## src/rtl/store_write_buffer.sv

```systemverilog
// Store write buffer: an in-order FIFO of pending stores, drained to data memory
// through an IDLE/SETUP/PULSE strobe sequence, with a load-overlap hazard check.
module store_write_buffer #(
   parameter int DEPTH = 4
) (
   input  logic        clock,
   input  logic        rst_n,
   input  logic        storeValid,
   output logic        storeReady,
   input  logic [31:0] storeAddr,
   input  logic [31:0] storeData,
   input  logic [2:0]  storeType,
   output logic        writeRequest,
   output logic [31:0] writeAddress,
   output logic [31:0] writeData,
   output logic [2:0]  writeType,
   input  logic        loadCheck,
   input  logic [31:0] loadAddr,
   output logic        loadHazard,
   output logic        bufferEmpty
);

   localparam int PW = (DEPTH > 1) ? $clog2(DEPTH) : 1;
   localparam int CW = $clog2(DEPTH + 1);

   typedef enum logic [1:0] {
      IDLE  = 2'd0,
      SETUP = 2'd1,
      PULSE = 2'd2
   } drainState_t;

   drainState_t   state;
   drainState_t   nextState;
   logic [PW-1:0] headPtr;
   logic [PW-1:0] tailPtr;
   logic [CW-1:0] count;

   logic [31:0] entryAddr [DEPTH];
   logic [31:0] entryData [DEPTH];
   logic [2:0]  entryType [DEPTH];

   logic push;
   logic pop;
   logic latchHead;
   logic latchInput;
   logic headLegal;
   logic bypassLegal;

   logic [29:0]      loadWord;
   logic [29:0]      loadNext;
   logic [PW-1:0]    slotOffset;
   logic [DEPTH-1:0] entryHit;
   logic             inFlightHit;
   logic             unusedLoadBits;

   assign storeReady  = (count < CW'(DEPTH));
   assign push        = storeValid && storeReady;
   assign headLegal   = (entryType[headPtr] <= 3'd2);
   assign bypassLegal = storeValid && (storeType <= 3'd2);
   assign bufferEmpty = (count == '0) && (state == IDLE);

   // With an empty buffer a legal incoming store is latched straight from the
   // inputs so SETUP follows acceptance directly; it is still enqueued and is
   // popped at the end of its PULSE like any other entry.
   always_comb begin
      nextState  = state;
      pop        = 1'b0;
      latchHead  = 1'b0;
      latchInput = 1'b0;
      case (state)
         IDLE: begin
            if (count != '0) begin
               if (headLegal) begin
                  latchHead = 1'b1;
                  nextState = SETUP;
               end else begin
                  pop = 1'b1;
               end
            end else if (bypassLegal) begin
               latchInput = 1'b1;
               nextState  = SETUP;
            end
         end
         SETUP: nextState = PULSE;
         PULSE: begin
            pop       = 1'b1;
            nextState = IDLE;
         end
         default: nextState = IDLE;
      endcase
   end

   // Entry storage, pointers and occupancy; pointers wrap naturally because
   // DEPTH is a power of two.
   always_ff @(posedge clock or negedge rst_n) begin
      if (!rst_n) begin
         headPtr <= '0;
         tailPtr <= '0;
         count   <= '0;
         for (int i = 0; i < DEPTH; i++) begin
            entryAddr[i] <= '0;
            entryData[i] <= '0;
            entryType[i] <= '0;
         end
      end else begin
         if (push) begin
            entryAddr[tailPtr] <= storeAddr;
            entryData[tailPtr] <= storeData;
            entryType[tailPtr] <= storeType;
            tailPtr            <= tailPtr + PW'(1);
         end
         if (pop) begin
            headPtr <= headPtr + PW'(1);
         end
         count <= count + CW'(push) - CW'(pop);
      end
   end

   // Drain state and the registered memory-side outputs; the write fields only
   // change on the edge leaving IDLE, so they hold through the cycle after PULSE.
   always_ff @(posedge clock or negedge rst_n) begin
      if (!rst_n) begin
         state        <= IDLE;
         writeRequest <= 1'b0;
         writeAddress <= '0;
         writeData    <= '0;
         writeType    <= '0;
      end else begin
         state        <= nextState;
         writeRequest <= (nextState == PULSE);
         if (latchHead) begin
            writeAddress <= entryAddr[headPtr];
            writeData    <= entryData[headPtr];
            writeType    <= entryType[headPtr];
         end else if (latchInput) begin
            writeAddress <= storeAddr;
            writeData    <= storeData;
            writeType    <= storeType;
         end
      end
   end

   // A load overlaps a store when the store's word is the load's word or the
   // next one up (misaligned loads can spill into it).
   always_comb begin
      loadWord   = loadAddr[31:2];
      loadNext   = loadWord + 30'd1;
      slotOffset = '0;
      entryHit   = '0;
      for (int i = 0; i < DEPTH; i++) begin
         slotOffset  = PW'(i) - headPtr;
         entryHit[i] = (CW'(slotOffset) < count) &&
                       ((entryAddr[i][31:2] == loadWord) || (entryAddr[i][31:2] == loadNext));
      end
   end

   assign inFlightHit    = (state != IDLE) &&
                           ((writeAddress[31:2] == loadWord) || (writeAddress[31:2] == loadNext));
   assign loadHazard     = loadCheck && ((|entryHit) || inFlightHit);
   assign unusedLoadBits = ^loadAddr[1:0];

endmodule
```

## config.mk

```make
export PLATFORM = ihp-sg13g2
export DESIGN_NAME = store_write_buffer
export DESIGN_NICKNAME = d
export VERILOG_FILES = /design/src/rtl/store_write_buffer.sv
export SDC_FILE = /design/constraint.sdc
export NUM_CORES = 1
export LEC_CHECK = 0
export BUFFER_PORTS_ARGS = -buffer_cell sg13g2_buf_2
export CORE_MARGIN = 17
export CORE_UTILIZATION = 33
export CTS_CLUSTER_DIAMETER = 40
export DETAILED_ROUTE_END_ITERATION = 16
export GPL_TIMING_DRIVEN = 1
export PLACE_DENSITY_LB_ADDON = 0.2
export SYNTH_ARGS = -nofsm -noshare
export SYNTH_HDL_FRONTEND = slang
export SYNTH_SLANG_ARGS = --single-unit
```

## constraint.sdc

```tcl
create_clock -name clock -period 2.35 [get_ports clock]
set_input_delay 0.235 -clock clock [delete_from_list [all_inputs] [get_ports clock]]
set_output_delay 0.235 -clock clock [all_outputs]
set_load 0.005 [all_outputs]
```

# == Word level (Yosys, flattened, before mapping) ==
# Cells that the tools add are included.
# W data, S select, Z words.
# classes
add_sub_neg,9
magnitude_cmp,10
n_eq_ne,13
muxes,35
bitwise,2
reduce_logical,22
# ops
cell,count
$eq A30 B30 Y1,10
$mux W32,9
$bwmux W128,2
$bmux W32 S2,2
$demux W32 S2,1
$add A30 B1 Y30 const B,1
$mux W3,5
$bwmux W12,1
$lt A2 B3 Y1,4
$logic_and A1 B1 Y1,10
$mux W1,8
$bmux W3 S2,1
$demux W3 S2,1
$ge A3 B3 Y1 const B,2
$le A3 B2 Y1 const B,2
$logic_or A1 B1 Y1,6
$mux W2,3
$not A2 Y3,2
$add A2 B1 Y2 const B,2
$eq A2 B2 Y1 const B,2
$pmux W2 S2,1
$reduce_bool A2 Y1,2
$reduce_or A4 Y1,1
$sub A1 B2 Y2 const A,2
10 further kinds,11
# word_totals
reg_bits,345
inputBits,103
out_inout_bits,71
word_cells,111

# == Longest topological paths before layout ==
# Gate-level depths: netlist (run 1).
# depth
depth_word,9
ltp_mapped,14
mapped_depth_nobuf,9

# == Worst setup path after synthesis (run 1) ==
# OpenSTA, ideal clock, no wires.
# synth_timing
path_type,in2out
start,input port loadAddr[16]
end,output port loadHazard
t_arrival_ps,1705
required_time_ps,2115
path_slack_ps,410
stages,13
n_path_buf,4
path_cell_list,buf_8 > and4_1 > buf_4 > nand4_1 > buf_2 > or4_1 > buf_2 > or3_1 > a22oi_1 > nand4_1 > nor4_1 > a221oi_1 > a21oi_2
# synth_via
elab_chain_len,7
elab_cells_between_ends,24
cone_classes,add/sub: 1; eq/ne: 10; reduce/logical: 13
# synth_lines
element,line,text
start: declaration,18,"input logic [31:0] loadAddr,"
$add A30 B1 Y30,147,loadNext = loadWord + 30'd1;
$eq A30 B30 Y1,153,((entryAddr[i][31:2] == loadWord) || (entryAddr[i][31:2] == loadNext));
$logic_or A1 B1 Y1,153,
$logic_and A1 B1 Y1,152,entryHit[i] = (CW'(slotOffset) < count) &&
$reduce_or A4 Y1,159,assign loadHazard = loadCheck && ((|entryHit) || inFlightHit);
$logic_or A1 B1 Y1 (*),159,
$logic_and A1 B1 Y1 (*),159,
end: declaration,19,"output logic loadHazard,"
# Every way passes the cells marked *; elsewhere a longest branch is shown, timed or not.

# == Worst setup path in the final report (run 1) ==
# layout_timing
start,input port loadAddr[4]
end,output port loadHazard
# Same word-level chain as after synthesis.

==> results of run 1 <==
[worst max-delay path: cells and delay by family]
| family | cells | cell delay [ns] |
|---|---|---|
| buf+inv | 7 | 0.79 |
| compound gates | 3 | 0.27 |
| simple gates | 6 | 0.88 |
[routing by layer]
| layer | part of all wire (%) | vias up | wire length (µm) |
|---|---|---|---|
| Metal2 | 49 | 7939 | 49550 |
| Metal5 | 0.43 | - | 432 |
| Metal3 | 46 | 473 | 46800 |
| Metal4 | 4.1 | 24 | 4144 |
| Metal1 | - | 8098 | - |
[worst max-delay path by stage]
stage	from	endpoint	slack, ns	cells after the start
3_3_place_gp	loadAddr[2]	loadHazard	-0.13	13
5_1_grt	loadAddr[2]	loadHazard	-0.16	16
2_1_floorplan	loadAddr[16]	loadHazard	0.41	13
6_report	loadAddr[4]	loadHazard	-0.06	16
3_5_place_dp	loadAddr[2]	loadHazard	-0.12	13
4_1_cts	loadAddr[13]	loadHazard	-0.02	14
[power groups by stage]
stage / Combinational [mW] / Sequential [mW] / Clock [mW]
after detailed placement: 8.88 / 13.6 / 0
after global placement: 8.88 / 13.5 / 0
final: 9.02 / 13.5 / 9.23
after global routing: 9.75 / 13.8 / 9.57
after CTS: 9.00 / 13.5 / 9.31
after floorplan: 6.62 / 12.5 / 0
[repair_timing]
| action | CTS | global route |
|---|---|---|
| resized for setup | 17 | 14 |
| setup endpoints to repair | 1 | 1 |
| pin swaps | 17 | 22 |
| hold endpoints to repair | 0 | 0 |
| setup buffers | 10 | 11 |
[registers in the layout, summed over array words and instances (netlist names)]
| signal | flops |
|---|---|
| entryAddr | 128 |
| entryData | 128 |
| writeAddress | 32 |
| writeData | 32 |
| entryType | 12 |
| count | 3 |
| writeType | 3 |
| headPtr | 2 |
| state | 2 |
| tailPtr | 2 |
[logic make-up (layout without fill, tap and decap cells)]
kind of cell / count (synthesis) / in the layout
flip-flops: 344 / 344
XOR/XNOR: 198 / 198
AND/OR/NAND/NOR: 413 / 413
AO/OA/AOI/OAI: 303 / 303
multiplexers: 338 / 338
buffers and inverters: 410 / 810
[through the flow]
step	power, mW	area (µm²)	cells	setup slack [ns]
6_report	31.77	44950	2406	-0.05501
5_1_grt	33.10	44950	2406	-0.1617
4_1_cts	31.83	44750	2395	-0.01689
3_5_place_dp	22.44	39320	2231	-0.1205
3_3_place_gp	22.35	39320	2231	-0.1317
2_1_floorplan	19.14	37660	2006	0.4097
[layout make-up]
type	count	area [µm²]	area share, %
clock buffer	113	4886	10.87
clock inverter	41	301.2	0.6700
inverter	105	571.5	1.271
multi-input combinational	1252	17630	39.22
sequential	344	16860	37.50
timing repair buffer	551	4710	10.48
[placed cells by master, fill, tap and decap left out, types with 91 or more instances in the layout]
master and instances:
a22oi_1 95, buf_1 291, buf_16 102, buf_2 236, dfrbpq_1 342, inv_1 119
mux2_1 270, o21ai_1 132, xnor2_1 107, xor2_1 91
==> flow_metrics.py, run 1 <==
metrics = {
    "hold_path": {
        "hold_path_end": "entryAddr[82]",
        "min_path_cells": 3,
        "hold_path_class": "primary input to flip-flop",
        "min-delay-start": "storeAddr[18]",
    },
    "global_routing": {
        "use_metal2_pct": 21.80,
        "grtUsagemetal4_pct": 0.3911,
        "grt_overflow_total": 0,
        "metal3_usage_pct": 15.77,
        "antenna_found_initial": 0,
        "grt_pass1_wl_mm": 144.5,
        "grt.busiest_layer": "Metal2",
        "first_global_vias": 17466,
        "grt_max_degree": 17,
        "grt_use_total_pct": 9.371,
    },
    "cts": {
        "htree_levels": 4,
        "root_buffer": "buf_16",
        "clk_pin_slew_ns": 0.02,
        "clock_latency_ns": 0.34,
        "cts.sinks": 344,
        "clk_path_buf_depth": 3,
        "cts_made_buffers": 94,
        "cts_tree": "built",
        "cts_hold_buf": 0,
    },
    "die": {
        "fp.dieH_um": 371.8,
        "start_util_pct": 33.55,
        "row_count": 88,
        "fp.dieW_um": 371.8,
        "nWellTaps": 0,
        "dieArea_um2": 138300,
        "coreArea_um2": 112200,
        "ios": 174,
    },
    "placed_design": {
        "dp_hpwl_mm": 81.42,
        "io_buffers": 171,
        "place_congestion": 0.5597,
    },
    "outcome": {
        "violations": "fanout limit, setup timing",
        "status": "finished, violations left",
    },
    "synthesis": {
        "synth_flop_cell": "dfrbpq_1",
        "synth-xor-area-share_pct": 7.632,
        "synth_area_um2": 37660,
        "yosysMostFrequentCell": "dfrbpq_1",
        "syn_nets": 2109,
        "ys_seq_elements": 344,
        "synth_top_area_share_pct": 44.75,
        "synth_cells": 2006,
        "yosysUniqueCellTypes": 37,
        "yosys.area.top_type": "dfrbpq_1",
        "synth-compound-area-share_pct": 7.993,
        "synth.top_cells.by_count": "dfrbpq_1 (344), mux2_1 (270), buf_1 (238)",
        "avgSynthCellArea_um2": 18.78,
        "synthSimpleGateAreaFrac_pct": 10.85,
        "yosys-top-cells-area": "dfrbpq_1 (45%), mux2_1 (13%), mux4_1 (6.9%), buf_1 (4.6%), xnor2_1 (4.1%)",
        "synth_comb_area_leader": "multiplexers",
        "yosysWarningCount": 1,
        "muxShareOfSynthArea_pct": 19.89,
        "yosysSeqAreaShare_pct": 44.75,
    },
    "worst_setup_path": {
        "start_kind": "primary input",
        "critical_path.cell_chain": "buf_2 > nand3_1 > buf_4 > nor4_2 > buf_2 > buf_1 > nand4_1 > buf_1 > a21oi_2 > nand4_1 > buf_4 > nor4_2 > and4_1 > a221oi_1 > a21oi_2 > buf_2",
        "reg2reg_from": "headPtr[1]",
        "crit_top_cell": "buf_2",
        "r2r-end": "writeAddress[0]",
        "cp_max_fo": 3,
        "reg2reg_depth": 8,
        "cp.arrival_ns": 2.17,
        "r2r_setup_slack_ns": 0.31,
        "cp_slowest_cell": "nand4_1",
        "cpPeakStageDelay_ns": 0.19,
        "cp-end-kind": "primary output",
        "cp.required_ns": 2.12,
        "worst-setup-path-type": "primary input to primary output",
    },
    "power": {
        "pwr-share-comb_pct": 28.4,
        "internal_power_mw": 23.15,
        "p_sw_mw": 8.618,
        "switching_share_pct": 27.12,
        "pwr-share-clk_pct": 29.1,
        "power_frac_seq_pct": 42.5,
        "p_per_area_nw_per_um2": 706.8,
        "ir_drop_v": 0.01390,
        "leakage_nw": 4516,
    },
    "detailed_routing": {
        "finalWirelength_mm": 100.9,
        "drc": 0,
        "drt.antenna.violating_nets": 0,
        "vias": 16534,
        "firstDrtPassIters": 5,
        "dr.first_iter.drc_count": 988,
        "drt-wirelength-per-cell_um": 41.95,
        "vias_per_cell": 6.872,
    },
    "timing": {
        "fin_setup_tns_ns": -0.05501,
        "worst_hold_slack_ns": 0.09890,
        "period_share_pct": 102.3,
        "fmax_ghz": 0.4158,
        "relSlewSlack_pct": 81.31,
        "finalClockSkew_ns": 0.02145,
        "maxSlewViolCount": 0,
        "timing.final.ws_setup_ns": -0.05501,
        "post-route-min-period_ns": 2.405,
        "drv_fanout": 1,
        "finalHoldViolCount": 0,
        "rsz0062_at_grt": "true",
        "setup_violations": 1,
        "tightest_slew_ns": 0.4687,
    },
    "job": {
        "max_cap_viol_count": 0,
    },
    "final_layout": {
        "drive_above_1_share_pct": 18.20,
        "final_nets": 2451,
        "area_growth_syn_to_layout_pct": 19.36,
        "n_antenna_cell": 0,
        "fillCellCount": 6846,
        "final_util_pct": 40.05,
    },
}
Note: power is estimated with default switching activity, not from simulation.
==> run 2: changes to the inputs <==
--- a/config.mk
+++ b/config.mk
@@ -12,6 +12,7 @@
 export DETAILED_ROUTE_END_ITERATION = 16
 export GPL_TIMING_DRIVEN = 1
 export PLACE_DENSITY_LB_ADDON = 0.2
+export RECOVER_POWER = 50
 export SYNTH_ARGS = -nofsm -noshare
 export SYNTH_HDL_FRONTEND = slang
 export SYNTH_SLANG_ARGS = --single-unit
==> run 2 against run 1 <==
The flow still finishes with violations (fanout limit, setup timing). Via count increased by 0.23%. Global-route usage stayed put. Core utilization down 0.097 points. Final cell count did not move. Hold slack worse by 0.0022 ns. Cell area decreased by 0.24%. Setup slack worse by 0.015 ns. Routed wire length barely moved. Count of clock-buffer cells in the layout unchanged. Clock power about the same. Combinational power about the same. Critical path type unchanged.
==> flow_metrics.py, run 2 (synthesis gave the netlist of run 1 again) <==
metrics = {
    "outcome": {
        "status": "finished, violations left",
        "violations": "fanout limit, setup timing",
    },
    "timing": {
        "period_share_pct": 103.0,
        "tightest_slew_ns": 0.4766,
        "rsz0062_at_grt": "true",
        "relSlewSlack_pct": 80.99,
        "setup_violations": 1,
        "post-route-min-period_ns": 2.420,
        "timing.final.ws_setup_ns": -0.06971,
        "finalHoldViolCount": 0,
        "maxSlewViolCount": 0,
        "drv_fanout": 1,
        "finalClockSkew_ns": 0.02281,
        "fin_setup_tns_ns": -0.06971,
        "fmax_ghz": 0.4133,
    },
    "detailed_routing": {
        "firstDrtPassIters": 5,
        "vias": 16572,
        "drc": 0,
        "vias_per_cell": 6.888,
        "drt.antenna.violating_nets": 0,
        "drt-wirelength-per-cell_um": 41.97,
        "finalWirelength_mm": 101.0,
        "dr.first_iter.drc_count": 1005,
    },
    "worst_setup_path": {
        "setup.worst_path.start": "loadAddr[2]",
        "worst-setup-path-type": "primary input to primary output",
        "cp.required_ns": 2.12,
        "cp.arrival_ns": 2.18,
        "cp_max_fo": 3,
        "start_kind": "primary input",
        "reg2reg_from": "headPtr[1]",
        "cp-end-kind": "primary output",
    },
    "power": {
        "pwr-share-clk_pct": 29.1,
        "pwr-share-comb_pct": 28.3,
        "p_sw_mw": 8.639,
        "power_mw": 31.74,
        "p_per_area_nw_per_um2": 707.8,
        "power_frac_seq_pct": 42.6,
        "ir_drop_v": 0.01395,
        "switching_share_pct": 27.22,
        "internal_power_mw": 23.10,
        "leakage_nw": 4516,
    },
    "die": {
        "nWellTaps": 0,
        "fp.dieW_um": 371.8,
        "start_util_pct": 33.55,
        "dieArea_um2": 138300,
        "coreArea_um2": 112200,
        "ios": 174,
        "fp.dieH_um": 371.8,
        "row_count": 88,
    },
    "hold_path": {
        "hold_path_class": "primary input to flip-flop",
        "min-delay-start": "storeAddr[18]",
    },
    "global_routing": {
        "grt_overflow_total": 0,
        "use_metal2_pct": 21.80,
        "first_global_vias": 17466,
        "antenna_found_initial": 0,
        "metal3_usage_pct": 15.77,
        "grtUsagemetal4_pct": 0.3911,
        "grt_use_total_pct": 9.371,
        "grt_pass1_wl_mm": 144.5,
        "grt_max_degree": 17,
        "grt.busiest_layer": "Metal2",
    },
    "cts": {
        "clk_pin_slew_ns": 0.02,
        "cts.sinks": 344,
        "clk_path_buf_depth": 3,
        "cts_tree": "built",
        "htree_levels": 4,
        "cts_made_buffers": 94,
        "clock_latency_ns": 0.34,
        "root_buffer": "buf_16",
        "cts_hold_buf": 0,
    },
    "final_layout": {
        "mostFrequentLayoutCells": "dfrbpq_1 (342), buf_1 (340), mux2_1 (270)",
        "reg_top3": "entryAddr x128, entryData x128",
        "final_common_cell": "dfrbpq_1",
        "final_nets": 2451,
        "stdcell_count": 2406,
        "drive_above_1_share_pct": 16.17,
        "final_area_um2": 44840,
        "area_growth_syn_to_layout_pct": 19.07,
        "n_antenna_cell": 0,
    },
    "placed_design": {
        "dpl-instance-area_um2": 39320,
        "dp_hpwl_mm": 81.42,
        "post-place-ws_ns": -0.1205,
        "place_congestion": 0.5597,
        "dp.cells": 2231,
        "io_buffers": 171,
    },
    "job": {
        "max_cap_viol_count": 0,
    },
}
==> run 2: worst paths after layout <==
kind,end,slack [ns],depth (start not counted)
max,loadHazard,-0.07,16
min,entryAddr[82],0.1,3
max reg2reg,writeAddress[0],0.30,8
min reg2reg,writeType[2],0.27,1
max in group asynchronous,entryData[111],0.94,5
min in group asynchronous,writeData[8],0.21,1
==> run 2: stage by stage <==
stage / hold WS (ns) / util [%]
2_1_floorplan: 0.2571 / -
3_3_place_gp: 0.2672 / 35.03
3_5_place_dp: 0.2661 / 35.03
4_1_cts: 0.01992 / 39.87
5_1_grt: 0.01631 / 39.95
6_report: 0.09672 / 39.95
==> run 2: area by class of cell <==
cell class,count,area [µm²]
inverters,105,571.5
fillers,6870,67400
multi-input cells,1252,17630
clock buffers,113,4886
repair buffers,551,4601
clock inverters,41,301.2
flip-flops and latches,344,16860
==> run 2: power groups by stage <==
| stage | registers, mW | clock network (mW) | logic [mW] |
|---|---|---|---|
| finish | 13.5 | 9.24 | 8.99 |
| global route | 13.8 | 9.57 | 9.70 |
| CTS | 13.5 | 9.31 | 9.00 |
| floorplan | 12.5 | 0 | 6.62 |
| global placement | 13.5 | 0 | 8.88 |
| detailed placement | 13.6 | 0 | 8.88 |
==> run 2: routing by layer <==
metal	wire length, µm	share of wire [%]
Metal5	361	0.36
Metal4	3505	3.5
Metal3	46920	46
Metal2	50190	50
==> run 2: critical path, stage by stage <==
cell	delay [ns]
buf_2	0.09
nand3_1	0.09
buf_4	0.10
nor4_2	0.19
buf_2	0.14
buf_1	0.08
nand4_1	0.19
buf_1	0.13
a21oi_2	0.09
nand4_1	0.16
buf_4	0.13
nor4_2	0.10
and4_1	0.16
a221oi_1	0.06
a21oi_2	0.13
buf_2	0.11
==> run 2: repair_timing <==
| action | 4_1_cts | 5_1_grt |
|---|---|---|
| endpoints found under the hold margin | 0 | 0 |
| setup endpoints to repair | 1 | 1 |
| pin swaps | 17 | 22 |
| gates resized for setup | 17 | 14 |
| setup buffers | 10 | 11 |
==> run 3: changes to the inputs <==
--- a/config.mk
+++ b/config.mk
@@ -8,11 +8,11 @@
 export BUFFER_PORTS_ARGS = -buffer_cell sg13g2_buf_2
 export CORE_MARGIN = 17
 export CORE_UTILIZATION = 33
+export CTS_BUF_LIST = sg13g2_buf_2
 export CTS_CLUSTER_DIAMETER = 40
 export DETAILED_ROUTE_END_ITERATION = 16
 export GPL_TIMING_DRIVEN = 1
 export PLACE_DENSITY_LB_ADDON = 0.2
-export RECOVER_POWER = 50
 export SYNTH_ARGS = -nofsm -noshare
 export SYNTH_HDL_FRONTEND = slang
 export SYNTH_SLANG_ARGS = --single-unit
==> run 3 against run 2 <==
The run still ends with fanout limit, setup timing unresolved. Setup slack worse by 0.16 ns. Sequential cell count unchanged. Die area is the same. Via count grew 1.2%. Routed wire length about the same. Power is 20% lower. Critical endpoint unchanged. Cell area decreased by 6.0%.
==> flow_metrics.py, run 3 (synthesis gave the netlist of run 1 again) <==
metrics = {
    "detailed_routing": {
        "firstDrtPassIters": 4,
        "drt.antenna.violating_nets": 0,
        "wl_metal4_mm": 4.150,
        "vias": 16765,
        "dr.first_iter.drc_count": 1030,
        "drt-wirelength-per-cell_um": 40.77,
        "metal3_length_mm": 46.94,
        "finalWirelength_mm": 100.9,
        "drc": 0,
        "drt-metal2-wl_mm": 49.54,
        "vias_per_cell": 6.771,
    },
    "timing": {
        "period_share_pct": 109.8,
        "rsz0062_at_grt": "true",
        "setup_violations": 1,
        "drv_fanout": 1,
        "fmax_ghz": 0.3874,
        "timing.final.ws_setup_ns": -0.2312,
        "worst_hold_slack_ns": 0.1796,
        "relSlewSlack_pct": 80.88,
        "post-route-min-period_ns": 2.581,
        "finalClockSkew_ns": 0.05362,
        "maxSlewViolCount": 0,
        "tightest_slew_ns": 0.4795,
        "finalHoldViolCount": 0,
    },
    "die": {
        "coreArea_um2": 112200,
        "nWellTaps": 0,
        "fp.dieW_um": 371.8,
        "row_count": 88,
        "fp.dieH_um": 371.8,
        "start_util_pct": 33.55,
        "dieArea_um2": 138300,
        "ios": 174,
    },
    "worst_setup_path": {
        "start_kind": "flip-flop",
        "r2r-end": "writeData[5]",
        "cp-end-kind": "primary output",
        "reg2reg_depth": 9,
        "worst-setup-path-type": "flip-flop to primary output",
        "cp.arrival_ns": 2.35,
        "cp.required_ns": 2.12,
        "r2r_setup_slack_ns": 0.32,
        "reg2reg_from": "headPtr[0]",
        "cp_max_fo": 2,
    },
    "final_layout": {
        "final_nets": 2521,
        "final_util_pct": 37.55,
        "mostFrequentLayoutCells": "buf_2 (336), dfrbpq_1 (334), buf_1 (295)",
        "drive_above_1_share_pct": 17.77,
        "n_antenna_cell": 0,
        "reg_top3": "entryAddr x128, entryData x128",
        "area_growth_syn_to_layout_pct": 11.92,
        "final_common_cell": "buf_2",
    },
    "global_routing": {
        "first_global_vias": 17782,
        "grt_max_degree": 17,
        "grt_pass1_wl_mm": 145.3,
        "grt_use_total_pct": 9.369,
        "antenna_found_initial": 1,
        "grt_overflow_total": 0,
    },
    "job": {
        "max_cap_viol_count": 0,
    },
    "cts": {
        "clk_path_buf_depth": 3,
        "cts_tree": "built",
        "root_buffer": "buf_2",
        "htree_levels": 4,
        "clock_latency_ns": 0.63,
        "cts.sinks": 344,
        "clk_pin_slew_ns": 0.08,
        "cts_made_buffers": 94,
    },
    "outcome": {
        "violations": "fanout limit, setup timing",
        "status": "finished, violations left",
    },
    "hold_path": {
        "hold_path_class": "primary input to flip-flop",
        "hold_path_end": "entryAddr[82]",
        "min-delay-start": "storeAddr[18]",
        "min_path_cells": 4,
    },
    "power": {
        "p_per_area_nw_per_um2": 599.0,
        "ir_drop_v": 0.01268,
        "leakage_nw": 4584,
    },
    "placed_design": {
        "post-place-ws_ns": -0.1205,
        "io_buffers": 171,
        "place_congestion": 0.5597,
        "dp_hpwl_mm": 81.42,
    },
}
==> run 3: worst max path at each step <==
stage	startpoint	end	slack, ns	depth (start not counted)
after global placement	loadAddr[2]	loadHazard	-0.13	13
after detailed placement	loadAddr[2]	loadHazard	-0.12	13
after global routing	headPtr[1]	loadHazard	-0.42	10
after CTS	entryAddr[8]	loadHazard	-0.22	11
final	entryAddr[8]	loadHazard	-0.23	11
after floorplan	loadAddr[16]	loadHazard	0.41	13
==> run 3: repair_timing <==
| item | in CTS | in global routing |
|---|---|---|
| pin swaps | 13 | 11 |
| cloned | 0 | 0 |
| gates resized for setup | 17 | 13 |
| hold buffers | 69 | 0 |
| hold endpoints to repair | 344 | 0 |
| setup buffers | 21 | 2 |
| setup endpoints to repair | 1 | 1 |
==> run 3: area by class of cell <==
class                           count  area, µm²
Sequential cell                   344      16870
Timing Repair Buffer              621       5761
Multi-Input combinational cell   1252      17590
Inverter                          105      571.5
Clock buffer                       97      880.0
Fill cell                        7098      70090
Clock inverter                     57      475.4
==> run 3: per-layer routing <==
layer	part of all wire (%)	vias up	GRT usage [%]
Metal3	47	480	15.85
Metal2	49	8070	21.87
Metal1	-	8197	-
Metal4	4.1	18	0.2183
Metal5	0.30	-	0.08135
==> run 3: critical path, stage by stage, from the launching register on <==
cell,delay (ns)
dfrbpq_2,0.21
xor2_1,0.14
buf_2,0.13
or3_1,0.16
a22oi_1,0.15
nand4_1,0.21
buf_4,0.14
nor4_2,0.10
and4_1,0.17
a221oi_1,0.07
a21oi_2,0.14
buf_2,0.11
==> run 3: stage by stage <==
| step | area [µm²] | total power [mW] | setup TNS (ns) | std cells |
|---|---|---|---|---|
| finish | 42150 | 25.25 | -0.2312 | 2476 |
| global route | 42150 | 26.51 | -0.4203 | 2476 |
| CTS | 42090 | 25.24 | -0.2242 | 2474 |
| detailed placement | 39320 | 22.44 | -0.1205 | 2231 |
| global placement | 39320 | 22.35 | -0.1317 | 2231 |
| floorplan | 37660 | 19.14 | 0 | 2006 |
==> run 3: power by group <==
group	internal (mW)	total, mW	switching (mW)
sequential	11.7	13.4	1.67
combinational	4.72	9.19	4.47
clock	0.973	2.64	1.66
